--- src/rtl/traffic_pkg.sv ---
// Shared types and default phase durations for the intersection sequencer.
package traffic_pkg;

    typedef enum logic [1:0] {
        RED    = 2'b00,
        YELLOW = 2'b01,
        GREEN  = 2'b10
    } light_t;

    typedef enum logic [2:0] {
        HG  = 3'd0,
        HY  = 3'd1,
        AR1 = 3'd2,
        FG  = 3'd3,
        FY  = 3'd4,
        AR2 = 3'd5,
        PW  = 3'd6
    } phase_t;

    // Default phase durations, in timer ticks.
    localparam logic [7:0] DEF_HG_MIN_T = 8'd20;
    localparam logic [7:0] DEF_FG_T     = 8'd10;
    localparam logic [7:0] DEF_YEL_T    = 8'd3;
    localparam logic [7:0] DEF_RED_T    = 8'd1;
    localparam logic [7:0] DEF_WALK_T   = 8'd8;
    localparam int         DEF_TICK_DIV = 1000;

endpackage

--- src/rtl/traffic_phase_sequencer_tick_gen.sv ---
// Free-running prescaler: one-cycle tick every DIV clock cycles.
module tick_gen #(
    parameter int DIV = 1000
) (
    input  logic clk,
    input  logic reset,
    output logic tick
);

    localparam int W = (DIV > 1) ? $clog2(DIV) : 1;

    logic [W-1:0] r_cnt;
    logic         w_wrap;

    assign w_wrap = (r_cnt == W'(DIV - 1));
    assign tick   = w_wrap;

    // Modulo-DIV count; never resynchronised except by reset.
    always_ff @(posedge clk) begin
        if (reset || w_wrap) begin
            r_cnt <= '0;
        end else begin
            r_cnt <= r_cnt + W'(1);
        end
    end

endmodule

--- src/rtl/traffic_phase_sequencer.sv ---
// Moore sequencer for a highway/farm-road intersection with a walk phase.
// Phase timing comes from an external down-counter driven via tmr_*.
module traffic_phase_sequencer
    import traffic_pkg::*;
#(
    parameter int         TICK_DIV = DEF_TICK_DIV,
    parameter logic [7:0] HG_MIN_T = DEF_HG_MIN_T,
    parameter logic [7:0] FG_T     = DEF_FG_T,
    parameter logic [7:0] YEL_T    = DEF_YEL_T,
    parameter logic [7:0] RED_T    = DEF_RED_T,
    parameter logic [7:0] WALK_T   = DEF_WALK_T
) (
    input  logic       clk,
    input  logic       reset,
    input  logic       farm_car,
    input  logic       ped_btn,
    input  logic       tmr_timeup,
    output logic       tmr_load,
    output logic [7:0] tmr_value,
    output logic       tmr_decr,
    output logic [1:0] hwy_light,
    output logic [1:0] farm_light,
    output logic       walk,
    output logic [2:0] phase
);

    phase_t     r_state;
    phase_t     w_state_nxt;
    logic       r_first;
    logic       w_first_nxt;
    logic       r_farm_req;
    logic       r_ped_pend;
    logic       w_tick;
    logic [7:0] w_dur;

    function automatic logic [7:0] phase_dur(input phase_t s);
        case (s)
            HG:       phase_dur = HG_MIN_T;
            HY, FY:   phase_dur = YEL_T;
            AR1, AR2: phase_dur = RED_T;
            FG:       phase_dur = FG_T;
            PW:       phase_dur = WALK_T;
            default:  phase_dur = RED_T;
        endcase
    endfunction

    tick_gen #(.DIV(TICK_DIV)) u_tick (
        .clk   (clk),
        .reset (reset),
        .tick  (w_tick)
    );

    // State register and entry-cycle flag.
    always_ff @(posedge clk) begin
        if (reset) begin
            r_state <= AR2;
            r_first <= 1'b1;
        end else begin
            r_state <= w_state_nxt;
            r_first <= w_first_nxt;
        end
    end

    // Request latches; the clear on the serving phase's entry cycle wins over a new set.
    always_ff @(posedge clk) begin
        if (reset) begin
            r_farm_req <= 1'b0;
            r_ped_pend <= 1'b0;
        end else begin
            if (r_state == FG && r_first) begin
                r_farm_req <= 1'b0;
            end else if (farm_car) begin
                r_farm_req <= 1'b1;
            end
            if (r_state == PW && r_first) begin
                r_ped_pend <= 1'b0;
            end else if (ped_btn && r_state != PW) begin
                r_ped_pend <= 1'b1;
            end
        end
    end

    // Next state: timeup is only trusted once the entry-cycle load has landed.
    always_comb begin
        w_state_nxt = r_state;
        w_first_nxt = 1'b0;
        if (!r_first && tmr_timeup) begin
            w_first_nxt = 1'b1;
            case (r_state)
                HG: begin
                    if (r_farm_req || r_ped_pend) begin
                        w_state_nxt = HY;
                    end else begin
                        w_first_nxt = 1'b0;
                    end
                end
                HY:      w_state_nxt = AR1;
                AR1:     w_state_nxt = r_farm_req ? FG : PW;
                FG:      w_state_nxt = FY;
                FY:      w_state_nxt = AR2;
                AR2:     w_state_nxt = r_ped_pend ? PW : HG;
                PW:      w_state_nxt = HG;
                default: w_state_nxt = AR2;
            endcase
        end
    end

    // Moore outputs; reset forces every lamp to RED and silences the timer strobes.
    always_comb begin
        w_dur      = phase_dur(r_state);
        tmr_value  = w_dur;
        tmr_load   = 1'b0;
        tmr_decr   = 1'b0;
        hwy_light  = RED;
        farm_light = RED;
        walk       = 1'b0;
        phase      = r_state;
        if (!reset) begin
            tmr_load = r_first;
            tmr_decr = !r_first && w_tick;
            case (r_state)
                HG:      hwy_light  = GREEN;
                HY:      hwy_light  = YELLOW;
                FG:      farm_light = GREEN;
                FY:      farm_light = YELLOW;
                PW:      walk       = 1'b1;
                default: ;
            endcase
        end
    end

endmodule
--- config.mk ---
export PLATFORM = ihp-sg13g2
export DESIGN_NAME = traffic_phase_sequencer
export DESIGN_NICKNAME = d
export VERILOG_FILES = /design/src/rtl/traffic_pkg.sv /design/src/rtl/traffic_phase_sequencer_tick_gen.sv /design/src/rtl/traffic_phase_sequencer.sv
export SDC_FILE = /design/constraint.sdc
export NUM_CORES = 1
export LEC_CHECK = 0
export BUFFER_PORTS_ARGS = -buffer_cell sg13g2_buf_1
export CORE_MARGIN = 20
export CORE_UTILIZATION = 43
export CTS_BUF_LIST = sg13g2_buf_8 sg13g2_buf_16
export CTS_CLUSTER_SIZE = 7
export DETAILED_ROUTE_END_ITERATION = 8
export PLACE_DENSITY = 0.68
export RECOVER_POWER = 100
export SYNTH_ARGS = -nofsm -noshare
export SYNTH_HDL_FRONTEND = slang
export SYNTH_SLANG_ARGS = --single-unit
--- constraint.sdc ---
create_clock -name clk -period 0.9 [get_ports clk]
set_input_delay 0.09 -clock clk [delete_from_list [all_inputs] [get_ports clk]]
set_output_delay 0.09 -clock clk [all_outputs]
set_load 0.01 [all_outputs]
==> impl_metrics.json, run 1 <==
{
  "status": "complete, but fails checks",
  "violations": "setup timing",
  "power.density_nw_per_um2": 737,
  "seq_area_frac_synth_pct": 44.8,
  "drtPass1Iterations": 4,
  "syn_avg_cell_area_um2": 14.0,
  "worstSetupPathType": "register to register",
  "path_max_fanout": 3,
  "setup_viol": 6,
  "cts_buffers": 5,
  "grt_pass1_vias": 1033,
  "track_usage_pct": 5.13,
  "fmax_mhz": 1030,
  "cp_slowest_stage_delay_ns": 0.18,
  "nets": 199,
  "syn_inst": 125,
  "viasPerCell": 5.36,
  "ys.warnings.count": 1,
  "grt_setup_unrepaired": "yes",
  "cp.arrival_ns": 0.98,
  "die-width_um": 104,
  "wirelength_mm": 3.76,
  "syn_area_um2": 1750,
  "port_buffers": 19,
  "yosys.cell_types.count": 27,
  "synth_top_area_cell": "dfrbpq_1",
  "finalHoldViolations": 0,
  "wl_metal2_mm": 1.86,
  "fin_ws_ns": -0.0662,
  "min_period_over_period_pct": 107,
  "grt_pass1_wl_mm": 5.96,
  "final_cell_mix": "buf_1, tiehi, nor2_1",
  "crit_path_cell_trace": "nor2b_2, nand4_1, buf_2, a221oi_1, nor2_1",
  "n_fill_cell": 223,
  "rows": 16,
  "dr_wl_metal3_mm": 1.73,
  "vias": 1046,
  "clock_sinks": 16,
  "path_clk_slew_ns": 0.02,
  "dp.final_hpwl_mm": 2.67,
  "antenna_left": 0,
  "ios": 23,
  "cts_max_path_buffers": 2,
  "worst_hold_slack_ns": 0.148,
  "areaGrowthSynthToFinish_pct": 39.7,
  "synth_top_area_share_pct": 44.8,
  "cts_tree": "done",
  "dr_wl_metal4_um": 156,
  "slew_violations": 0,
  "p_leak_nw": 96.6,
  "core_area_um2": 3830,
  "slowest_stage": "dfrbpq_2",
  "routabilityCongestion": 0.564,
  "die_h_um": 104,
  "required_ns": 0.92,
  "fin_skew_ns": 0.00257,
  "wl_per_cell_um": 19.3,
  "crit_family": "simple AND/OR/NAND/NOR gates",
  "grt_max_degree": 9,
  "drive_above_1_share_pct": 16.9,
  "end_kind": "register",
  "vdd_drop_max_uv": 4330,
  "dieArea_um2": 10800,
  "grt-ovfl-total": 0,
  "critPathLaunchType": "register",
  "antennaDiodeCount": 0,
  "cts_root_buffer": "buf_8",
  "cap_violations": 0,
  "tightest_slew_ns": 0.183,
  "drv_fanout": 0,
  "hold_class": "primary input to register",
  "synthTopCellsByArea": "dfrbpq_1, a21oi_1, nor2_1",
  "nWellTaps": 0,
  "cts_max_level": 2,
  "postSynthRegisterBits": 16,
  "initial_core_util_pct": 45.6,
  "critPathBufInv": 1,
  "drt-initial-drc-count": 66,
  "fin_crit_ns": 0.966,
  "clock_latency_ns": 0.14,
  "power_mw": 1.80,
  "layout_commonest_cell": "buf_1",
  "drc_errors": 0,
  "relSlewSlack_pct": 92.7,
  "cts_hold_buf": 0,
  "antenna_found_initial": 0
}
-- power by group --
part | total (mW) | internal (mW) | switching, mW
logic | 0.161 | 0.0682 | 0.0926
clock network | 0.626 | 0.418 | 0.208
registers | 1.01 | 0.993 | 0.0213
total | 1.80 | 1.48 | 0.322
-- final timing paths --
kind                              startpoint                         end  slack (ns)  cells past startpoint
setup / recovery  u_tick.r_cnt[9]$_SDFF_PP0_  u_tick.r_cnt[7]$_SDFF_PP0_       -0.07                      5
setup reg to reg  u_tick.r_cnt[9]$_SDFF_PP0_  u_tick.r_cnt[7]$_SDFF_PP0_       -0.07                      5
hold reg to reg   u_tick.r_cnt[5]$_SDFF_PP0_  u_tick.r_cnt[5]$_SDFF_PP0_        0.33                      2
hold / removal                      farm_car     r_farm_req$_SDFFE_PP0P_        0.15                      3
-- synthesized netlist by cell type --
| master | count |
|---|---|
| nand2_1 | 10 |
| tiehi | 1 |
| nand4_1 | 4 |
| xnor2_1 | 2 |
| and2_1 | 2 |
| xor2_1 | 1 |
| nor4_1 | 3 |
| and3_1 | 1 |
| nand2b_1 | 1 |
| a22oi_1 | 3 |
| inv_1 | 6 |
| nand3b_1 | 1 |
| o21ai_1 | 10 |
| a21oi_1 | 12 |
| nor2_1 | 14 |
| nor2b_2 | 1 |
| tielo | 1 |
| buf_2 | 3 |
| nand3_1 | 7 |
| or2_1 | 3 |
| and4_1 | 1 |
| a221oi_1 | 1 |
| nor2b_1 | 5 |
| buf_1 | 8 |
| a21o_1 | 1 |
| nor3_1 | 7 |
| dfrbpq_1 | 16 |
-- flip-flops by register name, indices dropped and copies added, names as in the netlist --
name and count:
r_ped_pend 1, phase 3, u_tick.r_cnt 10, r_farm_req 1, r_first 1
-- cell families (layout without fill, tap and decap cells) --
| logic type | count (synthesis) | after routing | synth area share (%) |
|---|---|---|---|
| AOI/OAI and AO/OA | 27 | 27 | 14.8 |
| xor gates and xnor gates | 3 | 3 | 2.49 |
| buffers and inverters | 17 | 70 | 6.74 |
| DFF | 16 | 16 | 44.8 |
| other | 2 | 19 | 0.830 |
| and+or+nand+nor | 60 | 60 | 30.3 |
-- stage by stage --
| step | worst slack [ns] | instances | instance area (um^2) | util (%) | setup TNS (ns) |
|---|---|---|---|---|---|
| 2_1_floorplan | 0.00491 | 142 | 1870 | - | 0 |
| 3_3_place_gp | 0.00388 | 167 | 2050 | 53.6 | 0 |
| 3_5_place_dp | -0.0129 | 167 | 2050 | 53.6 | -0.0129 |
| 4_1_cts | -0.0325 | 181 | 2290 | 59.8 | -0.0538 |
| 5_1_grt | -0.125 | 195 | 2440 | 63.8 | -0.918 |
| 6_report | -0.0662 | 195 | 2440 | 63.8 | -0.263 |
-- worst register-to-register path, delay by kind of cell (launching register included) --
kind | cells | stage delay [ns]
compound gates | 1 | 0.18
simple gates | 3 | 0.34
buf+inv | 1 | 0.14
flops | 1 | 0.18
-- layer usage --
layer,global-route usage [%],part of all wire (%),up-vias
Metal5,0,0.43,-
Metal4,0,4.1,4
Metal3,8.75,46,33
Metal2,12.2,49,450
Metal1,-,-,559
-- what timing repair did --
| item | CTS | global route |
|---|---|---|
| resized for setup | 16 | 15 |
| pin swaps | 5 | 4 |
| endpoints found under the setup margin | 9 | 13 |
| setup buffers | 6 | 14 |
-- cell type report --
class	instances	area, um^2	area share, %
clock buffer	5	118	4.83
clock inverter	3	16.3	0.668
timing repair buffer	56	464	19.0
inverter	6	34.5	1.41
tie	19	138	5.64
sequential	16	791	32.4
multi-input combinational	90	882	36.1
Power figures use the tool's default switching activity.
==> run 2, diff against run 1 <==
Settings changed: CTS_CLUSTER_SIZE 7 to 5, REMOVE_ABC_BUFFERS from default to 1.
==> impl_metrics.json, run 2 (synthesized netlist as in run 1, its figures left out) <==
{
  "status": "complete, but fails checks",
  "violations": "setup timing",
  "slowest_stage": "dfrbpq_1",
  "hold_class": "primary input to register",
  "path_max_fanout": 5,
  "cts_hold_buf": 0,
  "initial_core_util_pct": 45.6,
  "crit_family": "simple AND/OR/NAND/NOR gates",
  "power_mw": 1.79,
  "fin_skew_ns": 0.00165,
  "fin_ws_ns": -0.0693,
  "grt_pass1_vias": 1053,
  "dr_wl_metal4_um": 277,
  "drt-initial-drc-count": 58,
  "dieArea_um2": 10800,
  "antennaDiodeCount": 0,
  "clock_sinks": 16,
  "min_period_over_period_pct": 108,
  "critPathBufInv": 1,
  "wl_metal2_mm": 1.91,
  "drtPass1Iterations": 4,
  "cts_tree": "done",
  "fin_crit_ns": 0.969,
  "viasPerCell": 5.76,
  "die-width_um": 104,
  "routabilityCongestion": 0.526,
  "tightest_slew_ns": 0.199,
  "dpl_worst_slack_ns": -0.0404,
  "nets": 198,
  "clock_latency_ns": 0.14,
  "path_clk_slew_ns": 0.02,
  "final_cell_mix": "buf_1, tiehi, nor2_1, buf_2, a21oi_1",
  "slew_violations": 0,
  "die_h_um": 104,
  "vias": 1100,
  "crit_path_cell_trace": "buf_1, nand3_1, and2_1, a221oi_1, nor2_1",
  "cp.arrival_ns": 0.98,
  "areaGrowthSynthToFinish_pct": 41.8,
  "cts_max_level": 2,
  "ios": 23,
  "cts_max_path_buffers": 2,
  "cp_slowest_stage_delay_ns": 0.22,
  "grt_pass1_wl_mm": 6.27,
  "n_fill_cell": 207,
  "cts_root_buffer": "buf_8",
  "dp.final_hpwl_mm": 2.86,
  "required_ns": 0.91,
  "drv_fanout": 0,
  "relSlewSlack_pct": 92.1,
  "core_area_um2": 3830,
  "finalHoldViolations": 0,
  "rows": 16,
  "grt_setup_unrepaired": "yes",
  "setup_viol": 11,
  "antenna_found_initial": 0,
  "track_usage_pct": 5.42,
  "nWellTaps": 0,
  "grt_max_degree": 9,
  "worstSetupPathType": "register to register",
  "layout_commonest_cell": "buf_1",
  "vdd_drop_max_uv": 6210,
  "port_buffers": 19,
  "p_leak_nw": 96.7,
  "drive_above_1_share_pct": 22.5,
  "drc_errors": 0,
  "cap_violations": 0,
  "dr_wl_metal3_mm": 1.70,
  "fmax_mhz": 1030,
  "power.density_nw_per_um2": 723,
  "stdcell_area_um2": 2480,
  "seqCellArea_um2": 795,
  "placed_area_um2": 2080,
  "grt-ovfl-total": 0,
  "end_kind": "register",
  "antenna_left": 0,
  "multi_input_area_um2": 920,
  "wl_per_cell_um": 20.4,
  "critPathLaunchType": "register",
  "wirelength_mm": 3.89,
  "cts_buffers": 5,
  "largest_reg_flops": 10,
  "largest-register": "u_tick.r_cnt"
}
-- run 2: per-stage QoR --
step / TNS (ns) / instances / utilization (%) / hold WS [ns]
finish: -0.348 / 191 / 64.7 / 0.146
global route: -1.13 / 191 / 64.7 / 0.152
CTS: -0.153 / 183 / 60.5 / 0.141
detailed placement: -0.0955 / 171 / 54.2 / 0.288
global placement: 0 / 171 / 54.2 / 0.286
floorplan: -0.0211 / 131 / - / 0.143
-- run 2: layout make-up --
| type | count | share of cell area (%) |
|---|---|---|
| multi-input cells | 90 | 37.1 |
| flip-flops and latches | 16 | 32.0 |
| repair buffers | 55 | 19.2 |
| tie cells | 19 | 5.56 |
| clock buffers | 5 | 4.75 |
| inverters | 6 | 1.32 |
-- run 2: layer usage --
layer | GRT usage (%) | share of wire [%] | up-vias
Metal4 | 0.916 | 7.1 | 0
Metal5 | 0 | 0 | -
Metal1 | - | - | 558
Metal3 | 7.91 | 44 | 40
Metal2 | 13.8 | 49 | 502
-- run 2: final timing paths --
path	start	to	slack (ns)	cells past startpoint
max	u_tick.r_cnt[6]$_SDFF_PP0_	u_tick.r_cnt[7]$_SDFF_PP0_	-0.07	5
min reg2reg	u_tick.r_cnt[5]$_SDFF_PP0_	u_tick.r_cnt[5]$_SDFF_PP0_	0.31	2
max reg2reg	u_tick.r_cnt[6]$_SDFF_PP0_	u_tick.r_cnt[7]$_SDFF_PP0_	-0.07	5
min	farm_car	r_farm_req$_SDFFE_PP0P_	0.15	3
-- run 2: what timing repair did --
action	4_1_cts	5_1_grt
endpoints found under the hold margin	0	0
resized for setup	18	26
setup buffers	7	8
endpoints found under the setup margin	9	19
pin swaps	6	13
-- run 2: worst reg2reg max path, delay by kind of cell (launching register included) --
kind                   cells  stage delay, ns
AND/OR/NAND/NOR            3            0.36
flip-flops                 1            0.22
buffers and inverters      1            0.12
AO/OA/AOI/OAI              1            0.14
-- run 2: power by group --
group	internal, mW	total, mW	switching (mW)
registers	0.996	1.02	0.0244
logic	0.0798	0.176	0.0964
clock network	0.408	0.598	0.190
total	1.48	1.79	0.311
==> run 3, diff against run 2 <==
Settings changed: CORE_UTILIZATION 43 to 40, PLACE_DENSITY 0.68 to default.
==> impl_metrics.json, run 3 (synthesized netlist as in run 1, its figures left out) <==
{
  "whs_path_depth": 3,
  "dpl_worst_slack_ns": -0.0363,
  "grt-ovfl-total": 0,
  "status": "complete, but fails checks",
  "cts_hold_buf": 0,
  "rr_startpoint": "u_tick.r_cnt[9]$_SDFF_PP0_",
  "cp_slowest_stage_delay_ns": 0.19,
  "setup_viol": 6,
  "cts_max_path_buffers": 2,
  "drtPass1Iterations": 4,
  "power_mw": 1.78,
  "critPathBufInv": 1,
  "grt_pass1_vias": 988,
  "drive_above_1_share_pct": 16.5,
  "hold_end": "r_ped_pend$_SDFFE_PP0P_",
  "drt-initial-drc-count": 70,
  "hold_class": "primary input to register",
  "largest-register": "u_tick.r_cnt",
  "drv_fanout": 0,
  "reg2reg_depth": 6,
  "antennaDiodeCount": 0,
  "finalHoldViolations": 0,
  "wl_per_cell_um": 19.9,
  "final_cell_mix": "buf_1, tiehi, nor2_1, dfrbpq_1, buf_2",
  "port_buffers": 19,
  "fin_skew_ns": 0.00162,
  "clock_latency_ns": 0.14,
  "crit_path_cell_trace": "nor2b_2, nand4_1, nor4_2, buf_2",
  "nWellTaps": 0,
  "antenna_found_initial": 0,
  "path_max_fanout": 2,
  "antenna_left": 0,
  "viasPerCell": 5.28,
  "areaGrowthSynthToFinish_pct": 36.3,
  "end_kind": "primary output",
  "relSlewSlack_pct": 92.6,
  "cp.depth": 4,
  "grt_max_degree": 9,
  "cts_buffers": 5,
  "fin_crit_ns": 0.975,
  "critPathLaunchType": "register",
  "ios": 23,
  "wirelength_mm": 3.74,
  "n_fill_cell": 235,
  "cp.arrival_ns": 0.89,
  "vdd_drop_max_uv": 6910,
  "fmax_mhz": 1030,
  "finalSetupTns_ns": -0.210,
  "power.density_nw_per_um2": 745,
  "cts_max_level": 2,
  "fin_ws_ns": -0.0751,
  "worst_hold_slack_ns": 0.142,
  "initial_core_util_pct": 44.0,
  "routabilityCongestion": 0.558,
  "cts_tree": "done",
  "nets": 195,
  "slowest_stage": "dfrbpq_1",
  "grt_setup_unrepaired": "yes",
  "tightest_slew_ns": 0.186,
  "rr_endpoint": "u_tick.r_cnt[3]$_SDFF_PP0_",
  "largest_reg_flops": 10,
  "vias": 993,
  "die_h_um": 106,
  "cts_root_buffer": "buf_8",
  "violations": "setup timing",
  "cap_violations": 0,
  "rows": 16,
  "worstSetupPathType": "register to primary output",
  "die-width_um": 106,
  "min_period_over_period_pct": 108,
  "path_clk_slew_ns": 0.02,
  "drc_errors": 0,
  "core_area_um2": 3980,
  "clock_sinks": 16,
  "reg2reg_setup_slack_ns": -0.06,
  "min_from": "ped_btn",
  "track_usage_pct": 4.87,
  "grt_pass1_wl_mm": 5.77,
  "dieArea_um2": 11300,
  "required_ns": 0.81,
  "p_leak_nw": 108,
  "layout_commonest_cell": "buf_1",
  "crit_family": "simple AND/OR/NAND/NOR gates",
  "slew_violations": 0,
  "dp.final_hpwl_mm": 2.76
}
run 3: stage by stage:
stage / utilization, % / cell area, um^2 / instances
after CTS: 57.3 / 2280 / 181
after global placement: 52.3 / 2080 / 171
after global routing: 59.9 / 2380 / 188
final: 59.9 / 2380 / 188
after floorplan: - / 1790 / 131
after detailed placement: 52.3 / 2080 / 171
run 3: worst min-delay path: stages:
cell	delay, ns
buf_1	0.05
a22oi_1	0.07
nor2_1	0.03
run 3: timing repair:
item                                    4_1_cts  5_1_grt
pin swaps                                     6        6
endpoints found under the setup margin       10       15
hold endpoints to repair                      0        0
setup buffers                                 5        7
resized for setup                            11       22
gates cloned                                  0        0
run 3: layout make-up:
cell class                 count  area (um^2)  area share [%]
sequential                    16          787            33.0
timing repair buffer          52          415            17.4
tie                           19          138            5.78
inverter                       6         34.5            1.45
clock buffer                   5          118            4.95
multi-input combinational     90          891            37.4
run 3: worst max path at each step:
stage | slack [ns] | from | to
after global placement | 0.04 | u_tick.r_cnt[9]$_SDFF_PP0_ | tmr_decr
after detailed placement | -0.04 | u_tick.r_cnt[8]$_SDFF_PP0_ | tmr_decr
after floorplan | -0.02 | u_tick.r_cnt[0]$_SDFF_PP0_ | u_tick.r_cnt[9]$_SDFF_PP0_
final | -0.08 | u_tick.r_cnt[9]$_SDFF_PP0_ | tmr_decr
after global routing | -0.15 | u_tick.r_cnt[9]$_SDFF_PP0_ | tmr_decr
after CTS | -0.08 | u_tick.r_cnt[9]$_SDFF_PP0_ | tmr_decr
run 3: report_power, final:
part           switching, mW  internal, mW
Clock                  0.201         0.408
Sequential            0.0202         0.992
Combinational         0.0928        0.0626
run 3: per-layer routing:
layer | track usage, % | routed length [um]
Metal4 | 0 | 88
Metal5 | 0 | 0
Metal3 | 7.70 | 1600
Metal2 | 12.4 | 2060
